--- config.mk ---
export PLATFORM = ihp-sg13g2
export DESIGN_NAME = sa_result_drain
export DESIGN_NICKNAME = d
export VERILOG_FILES = /design/src/rtl/sa_result_drain.sv
export SDC_FILE = /design/constraint.sdc
export NUM_CORES = 1
export LEC_CHECK = 0
export BUFFER_PORTS_ARGS = -buffer_cell sg13g2_buf_4
export CORE_ASPECT_RATIO = 0.7
export CORE_UTILIZATION = 25
export CTS_CLUSTER_SIZE = 7
export DETAILED_ROUTE_END_ITERATION = 16
export MAX_ROUTING_LAYER = Metal4
export SKIP_CTS_REPAIR_TIMING = 1
export SLEW_MARGIN = 20
export SYNTH_ARGS = -nofsm -noshare
export SYNTH_HDL_FRONTEND = slang
export SYNTH_SLANG_ARGS = --single-unit
--- constraint.sdc ---
create_clock -name clk -period 1 [get_ports clk]
set_input_delay 0.05 -clock clk [delete_from_list [all_inputs] [get_ports clk]]
set_output_delay 0.05 -clock clk [all_outputs]
set_load 0.005 [all_outputs]
--- src/rtl/sa_result_drain.sv ---
// rtl/sa_result_drain.sv - snapshot PE results on cal_done and stream them out row-major
module sa_result_drain #(
    parameter int X     = 3,
    parameter int Y     = 3,
    parameter int RES_W = 16,
    parameter int IDX_W = (X * Y > 1) ? $clog2(X * Y) : 1
) (
    input  logic                   clk,
    input  logic                   sys_rst,
    input  logic                   cal_done,
    input  logic [X*Y*RES_W-1:0]   pe_res,
    input  logic                   out_ready,
    input  logic                   clr_overrun,
    output logic [RES_W-1:0]       out_data,
    output logic                   out_valid,
    output logic                   out_last,
    output logic [IDX_W-1:0]       out_idx,
    output logic                   acc_clr,
    output logic                   busy,
    output logic                   drain_done,
    output logic                   overrun
);

    localparam int N = X * Y;
    localparam logic [IDX_W-1:0] LAST_IDX = IDX_W'(N - 1);

    typedef enum logic {
        S_IDLE   = 1'b0,
        S_STREAM = 1'b1
    } state_t;

    state_t           state_q, state_d;
    logic [RES_W-1:0] buf_q [N];
    logic [IDX_W-1:0] idx_q, idx_d;
    logic             acc_clr_q, acc_clr_d;
    logic             drain_done_q, drain_done_d;
    logic             overrun_q, overrun_d;

    logic accept;
    logic last_accept;
    logic capture;
    logic overrun_hit;

    // A capture is only legal when the buffer is free or being vacated this very cycle.
    always_comb begin
        accept      = (state_q == S_STREAM) && out_ready;
        last_accept = accept && (idx_q == LAST_IDX);
        capture     = cal_done && ((state_q == S_IDLE) || last_accept);
        overrun_hit = cal_done && (state_q == S_STREAM) && !last_accept;
    end

    always_ff @(posedge clk) begin
        if (sys_rst) begin
            state_q <= S_IDLE;
        end else begin
            state_q <= state_d;
        end
    end

    always_comb begin
        state_d = state_q;
        case (state_q)
            S_IDLE:   if (cal_done) state_d = S_STREAM;
            S_STREAM: if (last_accept && !cal_done) state_d = S_IDLE;
            default:  state_d = S_IDLE;
        endcase
    end

    always_comb begin
        idx_d = idx_q;
        if (capture) begin
            idx_d = '0;
        end else if (accept && !last_accept) begin
            idx_d = idx_q + IDX_W'(1);
        end
        acc_clr_d    = capture;
        drain_done_d = last_accept;
        overrun_d    = overrun_q;
        if (overrun_hit) begin
            overrun_d = 1'b1;
        end else if (clr_overrun) begin
            overrun_d = 1'b0;
        end
    end

    always_ff @(posedge clk) begin
        if (sys_rst) begin
            idx_q        <= '0;
            acc_clr_q    <= 1'b0;
            drain_done_q <= 1'b0;
            overrun_q    <= 1'b0;
        end else begin
            idx_q        <= idx_d;
            acc_clr_q    <= acc_clr_d;
            drain_done_q <= drain_done_d;
            overrun_q    <= overrun_d;
        end
    end

    // Buffer contents are don't-care until the first capture, so no reset here.
    always_ff @(posedge clk) begin
        if (capture) begin
            for (int k = 0; k < N; k++) begin
                buf_q[k] <= pe_res[k*RES_W +: RES_W];
            end
        end
    end

    always_comb begin
        out_valid  = (state_q == S_STREAM);
        busy       = (state_q == S_STREAM);
        out_data   = out_valid ? buf_q[idx_q] : '0;
        out_idx    = out_valid ? idx_q : '0;
        out_last   = out_valid && (idx_q == LAST_IDX);
        acc_clr    = acc_clr_q;
        drain_done = drain_done_q;
        overrun    = overrun_q;
    end

endmodule

==> impl_metrics.json, run 1 <==
{
  "hold_depth": 4,
  "die_area_um2": 72200,
  "clk_transition_reported_paths_ns": 0.02,
  "route.detailed.drc": 0,
  "grt_overflow_total": 0,
  "drv_fanout": 1,
  "grt_pass1_wl_um": 46200,
  "post-place-ws_ns": -0.395,
  "antenna_found_initial": 0,
  "yosysWarnings": 8,
  "htreeDepth": 5,
  "cts_tree": "built",
  "yosys.area.top_type": "dfrbpq_1",
  "wl_per_cell_um": 29.9,
  "clock_sinks": 156,
  "routed_wl_um": 35100,
  "maxCapViolCount": 0,
  "timing.final.ws_setup_ns": -0.501,
  "critPathKind": "reg -> out",
  "final_layout_size_suffix_gt1_share_pct": 28.6,
  "fin_skew_ns": 0.00708,
  "peakVddDrop_mv": 20.1,
  "worstSkewPairLatency_ns": 0.29,
  "final_area_um2": 23700,
  "syn_area_um2": 13600,
  "status": "complete, but fails checks",
  "final_core_util_pct": 44.2,
  "r2r_cells": 8,
  "hold_start": "out_ready",
  "report.final.slew_viol_count": 0,
  "dp_hpwl_um": 26600,
  "num_rows": 51,
  "avgSynthCellArea_um2": 25.3,
  "cp_max_fo": 8,
  "die_h_um": 230,
  "synthToLayoutAreaGrowth_pct": 74.6,
  "cts_buffer_depth": 3,
  "hold_viol_final": 0,
  "cts.root.buffer_cell": "buf_16",
  "grt_max_degree": 17,
  "crit_required_ns": 0.95,
  "io_buffers": 174,
  "final_cell_mix": "176 x buf_4, 159 x mux2_1, 156 x tiehi",
  "slew_headroom_pct": 90.8,
  "grt.total_usage_pct": 8.26,
  "fin_crit_sh_pct": 150,
  "coreArea_um2": 53700,
  "grt_pass1_vias": 5876,
  "cts_made_buffers": 49,
  "r2r-end": "buf_q[7][10]",
  "pwr_density_cell_nw_per_um2": 926,
  "rsz0062_at_grt": "yes",
  "finalSetupTns_ns": -21.92,
  "vias": 5786,
  "final_common_cell": "buf_4",
  "tightest_slew_ns": 0.232,
  "cp-start-kind": "register",
  "fin_nets": 1318,
  "avgViaCountPerCell": 4.93,
  "top_level_ports": 175,
  "ys_ff_latch": 156,
  "n_fill_cell": 3001,
  "setup_viol": 166,
  "critPathArrivalTime_ns": 1.45,
  "synth_area_leaders": "dfrbpq_1 56%, mux2_1 21%, mux4_1 4.5%, buf_16 4.3%, or2_1 2.1%",
  "start_util_pct": 25.3,
  "drtAntennaViolNets": 0,
  "holdWs_ns": 0.0850,
  "gp_congestion": 0.679,
  "dieWidth_um": 314,
  "r2r_slack_ns": -0.16,
  "endpoint_kind": "primary output",
  "yosysTopAreaCellShare_pct": 56.2,
  "max_freq_mhz": 666,
  "min_period_ns": 1.50,
  "tap_cells": 0,
  "dr.pass1.iters": 4,
  "p_leak_nw": 2150,
  "r2r_start": "idx_q[0]",
  "n_antenna_cell": 0,
  "violations": "max-fanout violations, negative setup slack",
  "syn_inst": 538,
  "placed_area_um2": 17900,
  "hold_path.class": "in -> reg",
  "drtIter0Drc": 178,
  "ys_seq_area_share_pct": 56.2,
  "yosysUniqueCellTypes": 28
}
==> stage by stage <==
step           total power, W  std cells
4_1_cts                0.0215       1008
6_report               0.0220       1173
5_1_grt                0.0227       1173
3_5_place_dp           0.0117        953
3_3_place_gp           0.0116        952
2_1_floorplan          0.0107        693
==> state kept, by name, indices dropped and copies added (netlist names), named ones only <==
| register | count |
|---|---|
| idx_q | 4 |
| acc_clr | 1 |
| drain_done | 1 |
| busy | 1 |
| overrun | 1 |
| buf_q | 144 |
==> kinds of logic after synthesis <==
group,count (synthesis),share of synthesized area [%]
muxes,176,25.8
DFF,156,56.2
and+or+nand+nor,138,9.11
buffers and inverters,43,7.00
AOI/OAI and AO/OA,21,1.44
xor gates and xnor gates,3,0.320
other,1,0.0534
==> report_power, final <==
group | total, W | internal, W | switching, W
registers | 0.00970 | 0.00938 | 0.000319
logic | 0.00256 | 0.00179 | 0.000771
clock network | 0.00971 | 0.00712 | 0.00259
total | 0.0220 | 0.0183 | 0.00368
==> per-layer routing <==
layer	up-vias	global-route usage, %	share of wire [%]	routed length (um)
Metal2	2583	13.3	54	18800
Metal1	3169	-	-	-
Metal5	-	-	0	0
Metal3	34	10.8	46	16100
Metal4	0	0.0424	0.54	188
==> layout make-up <==
cell class | count | area, um2 | share of cell area, %
timing repair buffer | 463 | 7560 | 31.9
clock buffer | 51 | 2240 | 9.43
multi-input combinational | 338 | 5090 | 21.5
sequential | 156 | 7650 | 32.2
clock inverter | 4 | 21.8 | 0.0918
inverter | 5 | 36.3 | 0.153
tie | 156 | 1130 | 4.77
==> critical path: stages, from the launching register on <==
cell,delay [ns]
dfrbpq_2,0.21
buf_16,0.10
buf_4,0.08
buf_16,0.08
mux4_1,0.19
or2_1,0.07
nand4_1,0.14
buf_2,0.12
a21oi_2,0.08
buf_8,0.09
==> cells in the mapped netlist <==
library cell and number:
a21oi_1 20, a21oi_2 1, and2_1 3, and3_1 1, buf_1 7, buf_16 13, buf_2 8, buf_4 3
buf_8 7, dfrbpq_1 156, inv_1 4, inv_2 1, mux2_1 160, mux4_1 16, nand2_1 35, nand2b_1 17
nand3_1 19, nand4_1 18, nor2_1 4, nor2_2 1, nor2b_1 2, nor3_1 4, nor4_2 1, or2_1 32
or3_2 1, tiehi 1, xnor2_1 2, xor2_1 1
==> worst max path at each step <==
stage	from	endpoint	slack [ns]
after global routing	register	out_data[9]	-0.66
after detailed placement	idx_q[1]	buf_q[3][8]	-0.39
after floorplan	idx_q[1]	buf_q[2][0]	-0.07
after global placement	register	out_data[3]	-0.31
final	register	out_data[0]	-0.50
after CTS	register	out_data[3]	-0.64
(Power assumes the default switching activity.)
==> run 2, diff against run 1 <==
- BUFFER_PORTS_ARGS: -buffer_cell sg13g2_buf_4 -> -buffer_cell sg13g2_buf_2
- CORE_MARGIN: unset -> 20
==> run 2 against run 1 <==
  * The flow still finishes with violations (max-fanout violations, negative setup slack)
  * First-iteration DRC count grew 25%
  * Highest routed layer unchanged
  * Fmax increased by 6.5%
  * Sequential power about the same
  * Global-route usage shrank 0.26 points
  * Critical path type unchanged
  * Worst setup slack improved by 0.091 ns
  * Sequential cell count unchanged
==> impl_metrics.json, run 2 (synthesized netlist as in run 1, its figures left out) <==
{
  "status": "complete, but fails checks",
  "violations": "max-fanout violations, negative setup slack",
  "dieWidth_um": 319,
  "r2r_start": "idx_q[0]",
  "hold_path.class": "in -> reg",
  "rsz0062_at_grt": "yes",
  "worstSkewPairLatency_ns": 0.29,
  "wl_metal3_um": 16600,
  "gp_congestion": 0.690,
  "route.detailed.drc": 0,
  "maxCapViolCount": 0,
  "cp-start-kind": "register",
  "coreArea_um2": 52600,
  "drtIter0Drc": 223,
  "cpMostUsedCell": "buf_8",
  "hold_start": "cal_done",
  "timing.final.ws_setup_ns": -0.410,
  "wl_metal4_um": 528,
  "tightest_slew_ns": 0.185,
  "grt.total_usage_pct": 8.00,
  "routed_wl_um": 35200,
  "wl_per_cell_um": 31.0,
  "switching_share_pct": 16.7,
  "crit_required_ns": 0.95,
  "dr.pass1.iters": 4,
  "final_cell_mix": "189 x buf_2, 160 x mux2_1, 156 x tiehi",
  "dp_hpwl_um": 26900,
  "final_common_cell": "buf_2",
  "largest_register_ffs": 144,
  "grt_max_degree": 17,
  "reg_top3": "buf_q: 144 flops, idx_q: 4 flops",
  "top_layer_used": "Metal4",
  "finalSetupTns_ns": -30.36,
  "path_cells": "buf_1 -> buf_8 -> buf_8 -> mux2_1 -> or2_1 -> nand4_1 -> a21oi_1 -> buf_2",
  "fin_skew_ns": 0.00365,
  "num_rows": 50,
  "seqPwrFrac_pct": 44.8,
  "cp_max_fo": 8,
  "fin_crit_sh_pct": 141,
  "clock_sinks": 156,
  "drv_fanout": 1,
  "antenna_found_initial": 1,
  "clk_transition_reported_paths_ns": 0.02,
  "switchingPower_w": 0.00362,
  "cp.depth": 8,
  "cts_tree": "built",
  "io_buffers": 174,
  "drtAntennaViolNets": 0,
  "timing.critical_path.buf_inv": 4,
  "cts_buffer_depth": 3,
  "slew_headroom_pct": 92.6,
  "r2r_slack_ns": -0.20,
  "cts_made_buffers": 49,
  "final_core_util_pct": 42.6,
  "max_freq_mhz": 709,
  "slowest_delay_ns": 0.21,
  "report.final.slew_viol_count": 0,
  "cpMaxStageDelayCell": "dfrbpq_2",
  "hold_viol_final": 0,
  "critPathArrivalTime_ns": 1.36,
  "finalPower_w": 0.0217,
  "endpoint_kind": "primary output",
  "final_layout_size_suffix_gt1_share_pct": 28.5,
  "peakVddDrop_mv": 21.0,
  "power_frac_comb_pct": 10.3,
  "top_level_ports": 175,
  "pwr_density_cell_nw_per_um2": 967,
  "grt_pass1_vias": 5988,
  "htreeDepth": 5,
  "top_register": "buf_q",
  "r2r-end": "buf_q[1][6]",
  "grt_pass1_wl_um": 47000,
  "tap_cells": 0,
  "start_util_pct": 25.8,
  "crit_family": "buffers and inverters",
  "critPathKind": "reg -> out",
  "n_fill_cell": 3019,
  "die_area_um2": 74900,
  "p_leak_nw": 2130,
  "r2r_cells": 8,
  "post-place-ws_ns": -0.235,
  "setup_viol": 167,
  "die_h_um": 235,
  "fin_nets": 1281,
  "intPower_w": 0.0180,
  "drt-metal2-wl_um": 18100,
  "clockPowerShare_pct": 44.9,
  "synthToLayoutAreaGrowth_pct": 64.8,
  "vias": 5694,
  "grt_overflow_total": 0,
  "avgViaCountPerCell": 5.01,
  "cts.root.buffer_cell": "buf_16",
  "cp-endpoint": "out_data[12]",
  "min_period_ns": 1.41
}
[run 2: changes by cell type in the layout (fill, tap and decap cells not counted), sizes merged]
cell / delta
antennanp: +1
dlygate4sd3: -1
buf: -37
[run 2: final cells by class]
cell class / instances / area (um2) / share of cell area, %
timing repair buffer: 426 / 6270 / 28.0
clock inverter: 4 / 21.8 / 0.0972
clock buffer: 50 / 2230 / 9.96
inverter: 5 / 29.0 / 0.130
multi-input combinational: 338 / 5050 / 22.6
sequential: 156 / 7650 / 34.2
tie: 156 / 1130 / 5.06
antenna: 1 / 5.44 / 0.0243
[run 2: worst min path at each step]
stage,end,cells after the start
CTS,overrun,2
floorplan,busy,2
finish,idx_q[0],4
detailed placement,overrun,2
global route,idx_q[0],4
global placement,overrun,2
[run 2: metal layers]
metal   vias to the layer above  track usage [%]
Metal5                        -                -
Metal4                        0                0
Metal3                       64             10.6
Metal2                     2532             12.6
Metal1                     3098                -
[run 2: through the flow]
stage | std cells | instance area, um2 | hold WS (ns)
2_1_floorplan | 693 | 14700 | 0.145
3_3_place_gp | 912 | 16600 | 0.220
3_5_place_dp | 912 | 16600 | 0.225
4_1_cts | 966 | 18800 | -0.101
5_1_grt | 1136 | 22400 | 0.0632
6_report | 1136 | 22400 | 0.0565
[run 2: worst min-delay path: cells and delay by family]
| kind | cells | cell delay (ns) |
|---|---|---|
| and+or+nand+nor | 2 | 0.11 |
| buffers and inverters | 1 | 0.07 |
| AOI/OAI and AO/OA | 1 | 0.07 |
[run 2: power groups by stage]
stage / Sequential, W / Combinational (W) / Clock, W
finish: 0.00971 / 0.00223 / 0.00972
global placement: 0.00977 / 0.00157 / 0
global route: 0.00979 / 0.00241 / 0.0101
floorplan: 0.00960 / 0.00114 / 0
CTS: 0.00972 / 0.00161 / 0.00981
detailed placement: 0.00977 / 0.00159 / 0
==> run 3, diff against run 2 <==
- GPL_ROUTABILITY_DRIVEN: unset -> 0
- PLACE_DENSITY_LB_ADDON: unset -> 0.3
==> run 3 against run 2 <==
  * The run still ends with max-fanout violations, negative setup slack unresolved
  * Critical path depth down 1
  * Sequential share of layout area down 0.84 points
  * Worst hold slack worse by 0.0075 ns
  * First-iteration DRC count down 32%
  * Worst setup slack worse by 0.053 ns
  * Wire length up 2.1%
  * Global-route usage up 0.32 points
  * Final area up 2.6%
  * Non-clock buffer count up 40
  * Critical endpoint is now out_data[9]
==> impl_metrics.json, run 3 (synthesized netlist as in run 1, its figures left out) <==
{
  "die_area_um2": 74900,
  "p_leak_nw": 2100,
  "dp_hpwl_um": 28000,
  "hold_viol_final": 0,
  "slew_headroom_pct": 92.4,
  "cts_buffer_depth": 3,
  "routed_wl_um": 36000,
  "grt_max_degree": 17,
  "drv_fanout": 1,
  "start_util_pct": 25.8,
  "fin_nets": 1321,
  "htreeDepth": 5,
  "drtIter0Drc": 151,
  "status": "complete, but fails checks",
  "cts.root.buffer_cell": "buf_16",
  "final_common_cell": "buf_2",
  "dr.pass1.iters": 4,
  "post-place-ws_ns": -0.457,
  "final_cell_mix": "186 x buf_2, 160 x mux2_1, 156 x tiehi",
  "worstSkewPairLatency_ns": 0.28,
  "clock_sinks": 156,
  "maxCapViolCount": 0,
  "hold_path.class": "in -> reg",
  "setup_viol": 164,
  "peakVddDrop_mv": 13.1,
  "rsz0062_at_grt": "yes",
  "grt.total_usage_pct": 8.32,
  "violations": "max-fanout violations, negative setup slack",
  "dieWidth_um": 319,
  "top_level_ports": 175,
  "wl_per_cell_um": 30.6,
  "report.final.slew_viol_count": 0,
  "final_core_util_pct": 43.6,
  "pwr_density_cell_nw_per_um2": 952,
  "tightest_slew_ns": 0.190,
  "n_antenna_cell": 0,
  "placed_cells": 952,
  "max_freq_mhz": 684,
  "final_layout_size_suffix_gt1_share_pct": 28.1,
  "clk_transition_reported_paths_ns": 0.02,
  "timing.final.ws_setup_ns": -0.463,
  "n_fill_cell": 3043,
  "grt_overflow_total": 0,
  "die_h_um": 235,
  "drtAntennaViolNets": 0,
  "min_period_ns": 1.46,
  "route.detailed.drc": 0,
  "reg_top3": "buf_q: 144 flops, idx_q: 4 flops",
  "regArea_um2": 7650,
  "fin_skew_ns": 0.00353,
  "tap_cells": 0,
  "antenna_found_initial": 0,
  "top_register": "buf_q",
  "multiInputGateArea_um2": 5060,
  "synthToLayoutAreaGrowth_pct": 69.0,
  "coreArea_um2": 52600,
  "final_cells": 1174,
  "finalSetupTns_ns": -32.05,
  "cp_max_fo": 6,
  "cts_made_buffers": 49,
  "fin_crit_sh_pct": 146,
  "cts_tree": "built",
  "critPathKind": "reg -> out",
  "largest_register_ffs": 144,
  "vias": 5650,
  "cp-start-kind": "register",
  "avgViaCountPerCell": 4.81,
  "io_buffers": 174,
  "grt_pass1_vias": 6010,
  "critPathArrivalTime_ns": 1.41,
  "num_rows": 50,
  "grt_pass1_wl_um": 47900,
  "endpoint_kind": "primary output",
  "crit_required_ns": 0.95,
  "holdWs_ns": 0.0491
}
[run 3: cell types whose count changed in the layout (fill, tap and decap cells not counted), sizes merged]
cell	previous run	this run
antennanp	1	0
buf	329	368
[run 3: cell type report]
cell class / instances / area share, %
Clock buffer: 49 / 9.68
Clock inverter: 4 / 0.0948
Inverter: 5 / 0.134
Multi-Input combinational cell: 338 / 22.0
Sequential cell: 156 / 33.3
Tie cell: 156 / 4.93
Timing Repair Buffer: 466 / 29.8
[run 3: where the power goes]
part / internal [W] / total, W / switching, W
clock network: 0.00710 / 0.00978 / 0.00267
registers: 0.00938 / 0.00970 / 0.000327
logic: 0.00164 / 0.00238 / 0.000735
total: 0.0181 / 0.0219 / 0.00373
[run 3: final timing paths]
kind / start / to / slack (ns) / depth (start not counted)
setup / recovery: register / out_data[9] / -0.46 / 7
hold / removal: cal_done / idx_q[0] / 0.05 / 4
setup reg to reg: idx_q[0] / buf_q[6][4] / -0.23 / 9
hold reg to reg: overrun / overrun / 0.30 / 2
[run 3: through the flow]
| stage | total power [W] | cell area (um2) |
|---|---|---|
| 2_1_floorplan | 0.0107 | 14700 |
| 3_3_place_gp | 0.0115 | 16900 |
| 3_5_place_dp | 0.0115 | 16900 |
| 4_1_cts | 0.0213 | 19200 |
| 5_1_grt | 0.0226 | 23000 |
| 6_report | 0.0219 | 23000 |
[run 3: worst max-delay path, stage by stage (launching register included)]
cell	delay (ns)
dfrbpq_2	0.21
buf_8	0.10
mux4_1	0.27
or2_1	0.12
nand4_1	0.15
buf_4	0.12
a21oi_2	0.06
buf_2	0.10
[run 3: routing by layer]
layer	up-vias	wire, um	track usage (%)
Metal4	0	159	0
Metal1	3180	-	-
Metal2	2445	18300	12.8
Metal5	-	0	-
Metal3	25	17500	11.3
